[src/rtl/sig_splice_pkg.sv]
// Shared definitions for the nibble splice / unsplice pair: phase encoding,
// half-word width helper and the error-counter ceiling.
package sig_splice_pkg;

  // Which half of the channel words the next spliced beat carries.
  typedef enum logic {
    PH_LO = 1'b0,
    PH_HI = 1'b1
  } phase_t;

  // Default full word width per channel.
  localparam int W_DEFAULT = 8;

  // Half-word width for a given full word width (word width must be even).
  function automatic int half_of(input int w);
    return w / 2;
  endfunction

  // Realignment counter ceiling; the counter sticks here.
  localparam logic [7:0] ERR_MAX = 8'hFF;

endpackage

[src/rtl/sig_unsplice_oreg.sv]
// Single-entry valid/ready output register. The owner loads a new entry only
// when load_ready is high; a load and an output handshake may coincide.
module sig_unsplice_oreg
  import sig_splice_pkg::*;
#(
  parameter int DW = 2 * W_DEFAULT
) (
  input  logic          clk,
  input  logic          rst_n,
  input  logic          load,
  input  logic [DW-1:0] din,
  output logic          load_ready,
  output logic          out_valid,
  input  logic          out_ready,
  output logic [DW-1:0] dout
);

  logic          valid_reg;
  logic [DW-1:0] data_reg;

  // Space exists when empty or when the current entry leaves this cycle.
  assign load_ready = !valid_reg | out_ready;
  assign out_valid  = valid_reg;
  assign dout       = data_reg;

  // Hold the pair until taken; a same-cycle load replaces it and keeps valid.
  always_ff @(posedge clk) begin
    if (!rst_n) begin
      valid_reg <= 1'b0;
      data_reg  <= '0;
    end else if (load) begin
      valid_reg <= 1'b1;
      data_reg  <= din;
    end else if (out_ready) begin
      valid_reg <= 1'b0;
    end
  end

endmodule

[src/rtl/sig_unsplice.sv]
// Receive-side unsplicer: rebuilds one word per channel from a low-half beat
// followed by a high-half beat, with sync-driven realignment and a registered,
// backpressured output pair.
module sig_unsplice
  import sig_splice_pkg::*;
#(
  parameter int W = W_DEFAULT
) (
  input  logic         clk,
  input  logic         rst_n,
  input  logic         in_valid,
  output logic         in_ready,
  input  logic [W-1:0] in_data,
  input  logic         in_sync,
  output logic         out_valid,
  input  logic         out_ready,
  output logic [W-1:0] o0,
  output logic [W-1:0] o1,
  output logic [15:0]  word_cnt,
  output logic [7:0]   err_cnt
);

  localparam int HALF = half_of(W);

  phase_t            state_reg;
  logic [HALF-1:0]   lo_reg [2];
  logic [15:0]       word_cnt_reg;
  logic [7:0]        err_cnt_reg;

  logic              oreg_ready;
  logic              accept;
  logic              hi_done;
  logic [HALF-1:0]   beat_half [2];
  logic [W-1:0]      word_next [2];
  logic [2*W-1:0]    pair_out;

  // LO never waits on the output; HI can only finish into a free output slot.
  assign in_ready = (state_reg == PH_LO) ? 1'b1 : oreg_ready;
  assign accept   = in_valid & in_ready;
  assign hi_done  = accept & (state_reg == PH_HI) & !in_sync;

  // Channel 0 rides in the upper half of the beat, channel 1 in the lower.
  for (genvar gi = 0; gi < 2; gi++) begin : g_ch
    assign beat_half[gi] = in_data[W-1-gi*HALF -: HALF];
    assign word_next[gi] = {beat_half[gi], lo_reg[gi]};
  end

  // Phase FSM with held low halves and the pair / realignment counters.
  always_ff @(posedge clk) begin
    if (!rst_n) begin
      state_reg    <= PH_LO;
      for (int i = 0; i < 2; i++) lo_reg[i] <= '0;
      word_cnt_reg <= '0;
      err_cnt_reg  <= '0;
    end else if (accept) begin
      case (state_reg)
        PH_LO: begin
          for (int i = 0; i < 2; i++) lo_reg[i] <= beat_half[i];
          state_reg <= PH_HI;
        end
        PH_HI: begin
          if (in_sync) begin
            // Sync in HI means the held lows were orphaned: restart the word.
            for (int i = 0; i < 2; i++) lo_reg[i] <= beat_half[i];
            if (err_cnt_reg != ERR_MAX) err_cnt_reg <= err_cnt_reg + 8'd1;
          end else begin
            word_cnt_reg <= word_cnt_reg + 16'd1;
            state_reg    <= PH_LO;
          end
        end
        default: state_reg <= PH_LO;
      endcase
    end
  end

  sig_unsplice_oreg #(
    .DW(2 * W)
  ) u_oreg (
    .clk        (clk),
    .rst_n      (rst_n),
    .load       (hi_done),
    .din        ({word_next[0], word_next[1]}),
    .load_ready (oreg_ready),
    .out_valid  (out_valid),
    .out_ready  (out_ready),
    .dout       (pair_out)
  );

  assign o0       = pair_out[2*W-1:W];
  assign o1       = pair_out[W-1:0];
  assign word_cnt = word_cnt_reg;
  assign err_cnt  = err_cnt_reg;

endmodule

[config.mk]
export PLATFORM = asap7
export DESIGN_NAME = sig_unsplice
export DESIGN_NICKNAME = d
export VERILOG_FILES = /design/src/rtl/sig_splice_pkg.sv /design/src/rtl/sig_unsplice_oreg.sv /design/src/rtl/sig_unsplice.sv
export SDC_FILE = /design/constraint.sdc
export NUM_CORES = 1
export LEC_CHECK = 0
export BUFFER_PORTS_ARGS = -buffer_cell BUFx3_ASAP7_75t_R
export CORE_UTILIZATION = 60
export CORNER = TC
export CTS_CLUSTER_SIZE = 10
export DETAILED_ROUTE_END_ITERATION = 7
export PLACE_DENSITY = 0.95
export SYNTH_ARGS = -nofsm -noshare
export SYNTH_HDL_FRONTEND = slang
export SYNTH_HIERARCHICAL = 1
export SYNTH_MINIMUM_KEEP_SIZE = 0
export SYNTH_SLANG_ARGS = --single-unit
[constraint.sdc]
# times in ps, capacitances in fF
create_clock -name clk -period 670 [get_ports clk]
set_clock_uncertainty 5 [all_clocks]
set_input_delay 67 -clock clk [delete_from_list [all_inputs] [get_ports clk]]
set_output_delay 67 -clock clk [all_outputs]
set_load 2 [all_outputs]
==> results of run 1 <==
[logic make-up (layout without fill, tap and decap cells)]
group | count (synthesis) | count (layout) | synth area share, %
AND/OR/NAND/NOR | 95 | 95 | 26.13
buffers and inverters | 72 | 120 | 12.04
AO/OA/AOI/OAI | 63 | 63 | 19.53
flip-flops | 50 | 50 | 40.95
XOR/XNOR | 3 | 3 | 1.351
[worst max-delay path by stage]
stage,end,cells past startpoint,slack [ps]
final,word_cnt[15]$_SDFFE_PN0P_,6,323
after global routing,word_cnt[15]$_SDFFE_PN0P_,6,310
after CTS,word_cnt[15]$_SDFFE_PN0P_,6,326
after detailed placement,word_cnt[10]$_SDFFE_PN0P_,7,316
after global placement,word_cnt[10]$_SDFFE_PN0P_,7,322
after floorplan,word_cnt[7]$_SDFFE_PN0P_,8,390
[area by class of cell]
class,count,area share [%]
multi-input cells,161,40.54
flip-flops and latches,50,35.31
well taps,56,3.955
clock inverters,1,0.2825
inverters,57,6.038
clock buffers,7,2.225
repair buffers,55,11.65
[cells in the mapped netlist]
| cell type | n |
|---|---|
| OR5x1 | 5 |
| NAND2x1 | 4 |
| DFFHQNx1 | 50 |
| BUFx3 | 2 |
| AND2x4 | 3 |
| AND2x2 | 20 |
| BUFx2 | 7 |
| OR2x2 | 4 |
| BUFx12f | 2 |
| OR4x2 | 2 |
| AOI21x1 | 3 |
| AND4x1 | 3 |
| BUFx6f | 4 |
| AND3x1 | 7 |
| AND5x1 | 3 |
| OR4x1 | 8 |
| AO21x1 | 14 |
| NOR3x1 | 5 |
| NOR2x1 | 19 |
| OA211x2 | 12 |
| OA21x2 | 20 |
| XNOR2x2 | 3 |
| OA31x2 | 3 |
| OR3x1 | 12 |
| INVx1 | 57 |
| OAI21x1 | 11 |
[power groups by stage]
stage	clock network (W)	logic, W	registers (W)
5_1_grt	0.0000592	0.0000154	0.0000918
2_1_floorplan	0	0.0000119	0.0000952
3_3_place_gp	0	0.0000145	0.0000956
4_1_cts	0.0000567	0.0000147	0.0000916
3_5_place_dp	0	0.0000146	0.0000957
6_report	0.0000569	0.0000146	0.0000916
[through the flow]
stage                     instance area (sq um)  std cells  hold WS (ps)
after floorplan                           35.60        283         49.52
after global placement                    40.26        379         52.40
after detailed placement                  40.26        379         53.29
after CTS                                 41.29        387         22.96
after global routing                      41.29        387         20.64
final                                     41.29        387         21.82
[critical path, cell delays in order (launching register included)]
cell and delay (ps):
DFFHQNx1 67, NOR2x1 18, INVx1 21, INVx1 28, OR5x1 109, OR5x1 66
OAI21x1 10
[metal layers]
layer	part of all wire, %	up-vias
M7	0	-
M6	0	0
M5	4.5	0
M4	8.5	34
M3	48	135
M2	39	1258
M1	-	1022
==> out/summary.txt, run 1 <==
GLOBAL ROUTING
-------------------------------------------------------------------------------------
Total grt overflow .....................................................            0
Total routing resource utilization after global routing ................       7.991%
Grt M3 use .............................................................       15.66%
Wire length of the first global-routing pass ...........................      1018 um
Largest net degree at the start of global routing ......................           50
Number of global-route vias before repair ..............................        2,343
Most congested layer reported by global routing ........................           M2
M2 Usage GRT ...........................................................       17.37%
M4 usage in global routing .............................................       2.826%

TIMING
-------------------------------------------------------------------------------------
Relative max-transition margin .........................................       49.80%
Maximum clock frequency ................................................    2.880 GHz
Final setup slack of the worst path ....................................     322.8 ps
Setup TNS ..............................................................         0 ps
Hold violation total from the final report .............................            0
Clock period minus final worst setup slack .............................     347.2 ps
Number of failing setup endpoints in the final timing report ...........            0
RSZ-0062 raised after global routing ...................................           no
Tcrit/Tclk final .......................................................       51.82%
Final-report max-slew violation count ..................................            0
Transition at the pin with the smallest max-transition slack ...........     160.6 ps

CLOCKING
-------------------------------------------------------------------------------------
Setup Buffers After CTS ................................................            0
Depth of the CTS H-tree ................................................            2
CTS tree ...............................................................        built
Maximum buffer depth of the clock tree .................................            2
Clock latency reported for the late side of the worst-skew pair ........        61 ps
Total of cells resized after clock tree synthesis ......................            0
Hold Buf Count CTS .....................................................            0
TritonCTS Buffers ......................................................            5
Clock net sink count ...................................................           50
Clk Tree Root Cell .....................................................        BUFx2
Reg clk slew, reported paths ...........................................        53 ps

PWR
-------------------------------------------------------------------------------------
Switching Power ........................................................ 0.00003951 W
Clk network pwr share ..................................................        34.9%
Leak pwr ...............................................................     42.45 nW
PwrDens ................................................................ 3950 nW/um^2
Share of total power in sequential cells ...............................        56.2%
Net switching share of the total power .................................       24.22%
Total chip power .......................................................  0.0001631 W
Int Pwr ................................................................  0.0001236 W
Combinational Power Share ..............................................         9.0%
Largest voltage drop on the vdd net ....................................      1388 uV

SYNTH
-------------------------------------------------------------------------------------
Fraction of post-synthesis cell area in the top cell type by area ......       40.95%
Number of register bits inferred by synthesis ..........................           50
Net Count, Synth .......................................................          296
Warnings, synthesis ....................................................           33
Summed instance area of the synthesized netlist ........................  35.60 sq um
Cell taking the most area after synthesis ..............................     DFFHQNx1
Leading cell types by total area after synthesis ....................... DFFHQNx1 41%, INVx1 7.0%, OA21x2 5.7%
Cell variety after synth ...............................................           26
Gate Count Post-Synth ..................................................          283
Portion of the post-synthesis area used by sequential elements .........       40.95%
Syn avg cell area ...................................................... 0.1258 sq um

OUTCOME
-------------------------------------------------------------------------------------
Run status ............................................................. complete, no violations

FINISH
-------------------------------------------------------------------------------------
Fin util ...............................................................       71.23%
Most common library cell in the layout ignoring fill and taps ..........        INVx1
Area occupied by multi-input gates .....................................  16.74 sq um
Number of fill cells in the layout .....................................          299
Total area of sequential cells .........................................  14.58 sq um
Fraction of layout instances using a drive strength above 1 ............       39.27%
Most frequent cells in the layout ...................................... 57 x INVx1, 55 x BUFx3, 50 x DFFHQNx1
Area grow syn2layout ...................................................       15.97%
Nets@finish ............................................................          343
Antenna diode count ....................................................            0

SETUP PATH
-------------------------------------------------------------------------------------
Worst Reg-to-Reg Cells .................................................            6
Reg-to-Reg End ......................................................... word_cnt[15]$_SDFFE_PN0P_
CP Max Fanout ..........................................................           18
Worst reg-to-reg setup slack ...........................................       323 ps
Crit path required time ................................................       706 ps
Type of the worst setup path ........................................... flop to flop
Startpoint type of the worst setup path ................................         flop
R2R Path Start ......................................................... u_oreg/out_valid$_SDFFE_PN0P_
Worst setup path start ................................................. u_oreg/out_valid$_SDFFE_PN0P_
Data arrival time of the worst path ....................................       384 ps
Element type at the critical path end ..................................         flop

FLOORPLANNING
-------------------------------------------------------------------------------------
Floorplan die width ....................................................     9.703 um
I/O pin count ..........................................................           55
Std cell rows ..........................................................           28
Height of the die ......................................................     9.703 um
Starting Density .......................................................       61.42%
Die area ...............................................................  94.15 sq um
Area of the core .......................................................  57.97 sq um

RUN
-------------------------------------------------------------------------------------
Number of maximum-capacitance violations ...............................            0

MIN PATH
-------------------------------------------------------------------------------------
Endpoint of the worst hold-timing path ................................. u_oreg/out_valid$_SDFFE_PN0P_
Worst hold path type ................................................... input pin to flop
Worst Hold Launch ......................................................    out_ready
Worst hold path stage count ............................................            3

ROUTING
-------------------------------------------------------------------------------------
M2 Wirelength ..........................................................       232 um
M3 Wirelength ..........................................................       287 um
Count of routing violations after the opening detailed-route iteration .           50
Total via count in the routed design ...................................        2,449
Drt pass-1 iters .......................................................            2
WL per Instance ........................................................     1.545 um
Vias per cell ..........................................................        6.328
Post-route DRC .........................................................            0
Detailed-routed wire length on M4 ......................................        51 um
Number of nets with antenna violations after routing ...................            0
Total detailed-routing wirelength ......................................       598 um

PLACEMENT
-------------------------------------------------------------------------------------
DP HPWL ................................................................     442.4 um
Buffers added on ports .................................................           54
Setup WS pre-CTS .......................................................     316.4 ps
Weighted congestion at the end of routability-driven global placement ..       0.5146

No activity file was read; power rests on OpenSTA's default activity.
==> inputs of run 2 (changes only) <==
CORE_UTILIZATION = 56   (was 60)
PLACE_DENSITY = 0.91   (was 0.95)
clock period = 325 ps   (was 670 ps; I/O delays follow)
==> run 2 against run 1 <==
Net effect:
- critical path depth is 1 higher
- critical endpoint unchanged
- first-iteration DRC count down 52%
- routed wire length rose by 3.0%
- clock power is 65% higher
- critical path type unchanged
- design area grew 2.2%
- register-to-register slack got worse by 310 ps
- sequential share of layout area fell by 0.76 points
- maximum frequency up 11%
- combinational power increased by 130%
==> out/summary.txt, run 2 (synthesis results as in run 1) <==
TIMING
-------------------------------------------------------------------------------------
Clock period minus final worst setup slack .............................     312.8 ps   -34.38 ps
Hold WS ................................................................     9.155 ps   -12.67 ps
Maximum clock frequency ................................................    3.197 GHz   +11%
Setup TNS ..............................................................         0 ps   unchanged
RSZ-0062 raised after global routing ...................................           no
Number of failing setup endpoints in the final timing report ...........            0   unchanged
Final-report max-slew violation count ..................................            0   unchanged
Hold violation total from the final report .............................            0   unchanged
Relative max-transition margin .........................................       72.66%   +23 points
Tcrit/Tclk final .......................................................       96.24%   +44 points
Final setup slack of the worst path ....................................     12.21 ps   -310.6 ps
Transition at the pin with the smallest max-transition slack ...........     87.47 ps   -73.16 ps

GLOBAL ROUTING
-------------------------------------------------------------------------------------
Total routing resource utilization after global routing ................       7.727%   -0.26 points
Total grt overflow .....................................................            0   unchanged
Wire length of the first global-routing pass ...........................      1011 um   -0.69%
Largest net degree at the start of global routing ......................           32   -36%
Number of global-route vias before repair ..............................        2,362   +0.81%

FLOORPLANNING
-------------------------------------------------------------------------------------
Std cell rows ..........................................................           29   +3.6%
I/O pin count ..........................................................           55   unchanged
Area of the core .......................................................  62.15 sq um   +7.2%
Floorplan die width ....................................................     9.973 um   +2.8%
Starting Density .......................................................       57.28%   -4.1 points
Die area ...............................................................  99.46 sq um   +5.6%
Height of the die ......................................................     9.973 um   +2.8%

FINISH
-------------------------------------------------------------------------------------
Fraction of layout instances using a drive strength above 1 ............       41.74%   +2.5 points
Area grow syn2layout ...................................................       18.51%
Most frequent cells in the layout ...................................... 57 x INVx1, 57 x BUFx3, 50 x DFFHQNx1
Nets@finish ............................................................          357   +4.1%
Fin util ...............................................................       67.89%   -3.3 points
Number of fill cells in the layout .....................................          324   +8.4%
Fin area ...............................................................  42.19 sq um   +2.2%
Antenna diode count ....................................................            0   unchanged

MIN PATH
-------------------------------------------------------------------------------------
Worst hold path stage count ............................................            3   unchanged
Worst hold path type ................................................... input pin to flop

ROUTING
-------------------------------------------------------------------------------------
Drt pass-1 iters .......................................................            3   +1
Post-route DRC .........................................................            0   unchanged
Total detailed-routing wirelength ......................................       616 um   +3.0%
Number of nets with antenna violations after routing ...................            0   unchanged
Total via count in the routed design ...................................        2,500   +2.1%
Count of routing violations after the opening detailed-route iteration .           24   -52%
WL per Instance ........................................................     1.529 um   -1.1%
Vias per cell ..........................................................        6.203   -2.0%

PWR
-------------------------------------------------------------------------------------
Largest voltage drop on the vdd net ....................................      2206 uV   +59%
PwrDens ................................................................ 7475 nW/um^2   +89%
Leak pwr ...............................................................     43.45 nW   +2.3%

CLOCKING
-------------------------------------------------------------------------------------
Total of cells resized after clock tree synthesis ......................            0   unchanged
Setup Buffers After CTS ................................................            0   unchanged
Maximum buffer depth of the clock tree .................................            2   unchanged
TritonCTS Buffers ......................................................            5   unchanged
Clock net sink count ...................................................           50   unchanged
Hold Buf Count CTS .....................................................           11   +11
Depth of the CTS H-tree ................................................            2   unchanged
Clock latency reported for the late side of the worst-skew pair ........        59 ps   -3 ps
CTS tree ...............................................................        built
Clk Tree Root Cell .....................................................        BUFx2
Reg clk slew, reported paths ...........................................        49 ps   -4 ps

SETUP PATH
-------------------------------------------------------------------------------------
Startpoint type of the worst setup path ................................         flop
CP Max Fanout ..........................................................           18   unchanged
Data arrival time of the worst path ....................................       349 ps   -34 ps
Crit path required time ................................................       362 ps   -345 ps
Worst Reg-to-Reg Cells .................................................            7   +1
Type of the worst setup path ........................................... flop to flop
Element type at the critical path end ..................................         flop

PLACEMENT
-------------------------------------------------------------------------------------
DP HPWL ................................................................     460.8 um   +4.2%
Setup WS pre-CTS .......................................................     27.86 ps   -288.6 ps
Standard cell area after detailed placement ............................  40.63 sq um   +0.94%
Weighted congestion at the end of routability-driven global placement ..       0.5118   -0.54%
Buffers added on ports .................................................           54   unchanged

OUTCOME
-------------------------------------------------------------------------------------
Run status ............................................................. complete, no violations

RUN
-------------------------------------------------------------------------------------
Number of maximum-capacitance violations ...............................            0   unchanged

## run 2: changes by cell type in the layout (fill, tap and decap cells not counted)
cell / before / now
BUFx2: 5 / 16
BUFx6f: 0 / 1
BUFx4f: 1 / 0
BUFx10: 0 / 1
INVx3: 0 / 1
BUFx3: 55 / 57
BUFx24: 1 / 0
## run 2: layer usage
metal / track usage (%) / vias to the layer above / routed length (um)
M5: 2.699 / 0 / 26
M6: 0 / 0 / 0
M3: 15.57 / 124 / 293
M2: 16.07 / 1294 / 237
M1: - / 1050 / -
M7: 0 / - / 0
M4: 3.287 / 32 / 58
## run 2: worst max-delay path, stage by stage (launching register included)
cell,delay [ps]
DFFHQNx1,66
NOR2x1,19
INVx1,23
INVx1,28
OR5x1,47
BUFx3,38
OR5x1,56
OAI21x1,10
## run 2: through the flow
stage,total power [W],std cells
global placement,0.0002278,384
detailed placement,0.0002281,384
floorplan,0.0002208,283
finish,0.0003154,403
CTS,0.0003170,403
global route,0.0003229,403
## run 2: where the power goes
part	total, W	switching, W	leakage [nW]	internal, W
clock network	0.0000937	0.0000614	0.878	0.0000323
registers	0.000189	0.00000285	11.0	0.000186
logic	0.0000330	0.0000162	31.5	0.0000168
total	0.000315	0.0000804	43.4	0.000235
## run 2: worst paths after layout
| kind | start | end | slack (ps) |
|---|---|---|---|
| setup / recovery | u_oreg/out_valid$_SDFFE_PN0P_ | word_cnt[15]$_SDFFE_PN0P_ | 12 |
| hold / removal | in_data[5] | lo_reg[0][1]$_DFFE_PP_ | 9 |
| setup reg to reg | u_oreg/out_valid$_SDFFE_PN0P_ | word_cnt[15]$_SDFFE_PN0P_ | 12 |
| hold reg to reg | err_cnt[7]$_SDFFE_PN0P_ | err_cnt[7]$_SDFFE_PN0P_ | 51 |
## run 2: cell type report
cell class	count	area, sq um	share of cell area, %
inverters	57	2.493	5.909
repair buffers	69	5.934	14.06
flip-flops and latches	50	14.58	34.55
clock inverters	2	0.1895	0.4492
clock buffers	6	0.5686	1.348
multi-input cells	161	16.74	39.67
well taps	58	1.691	4.008
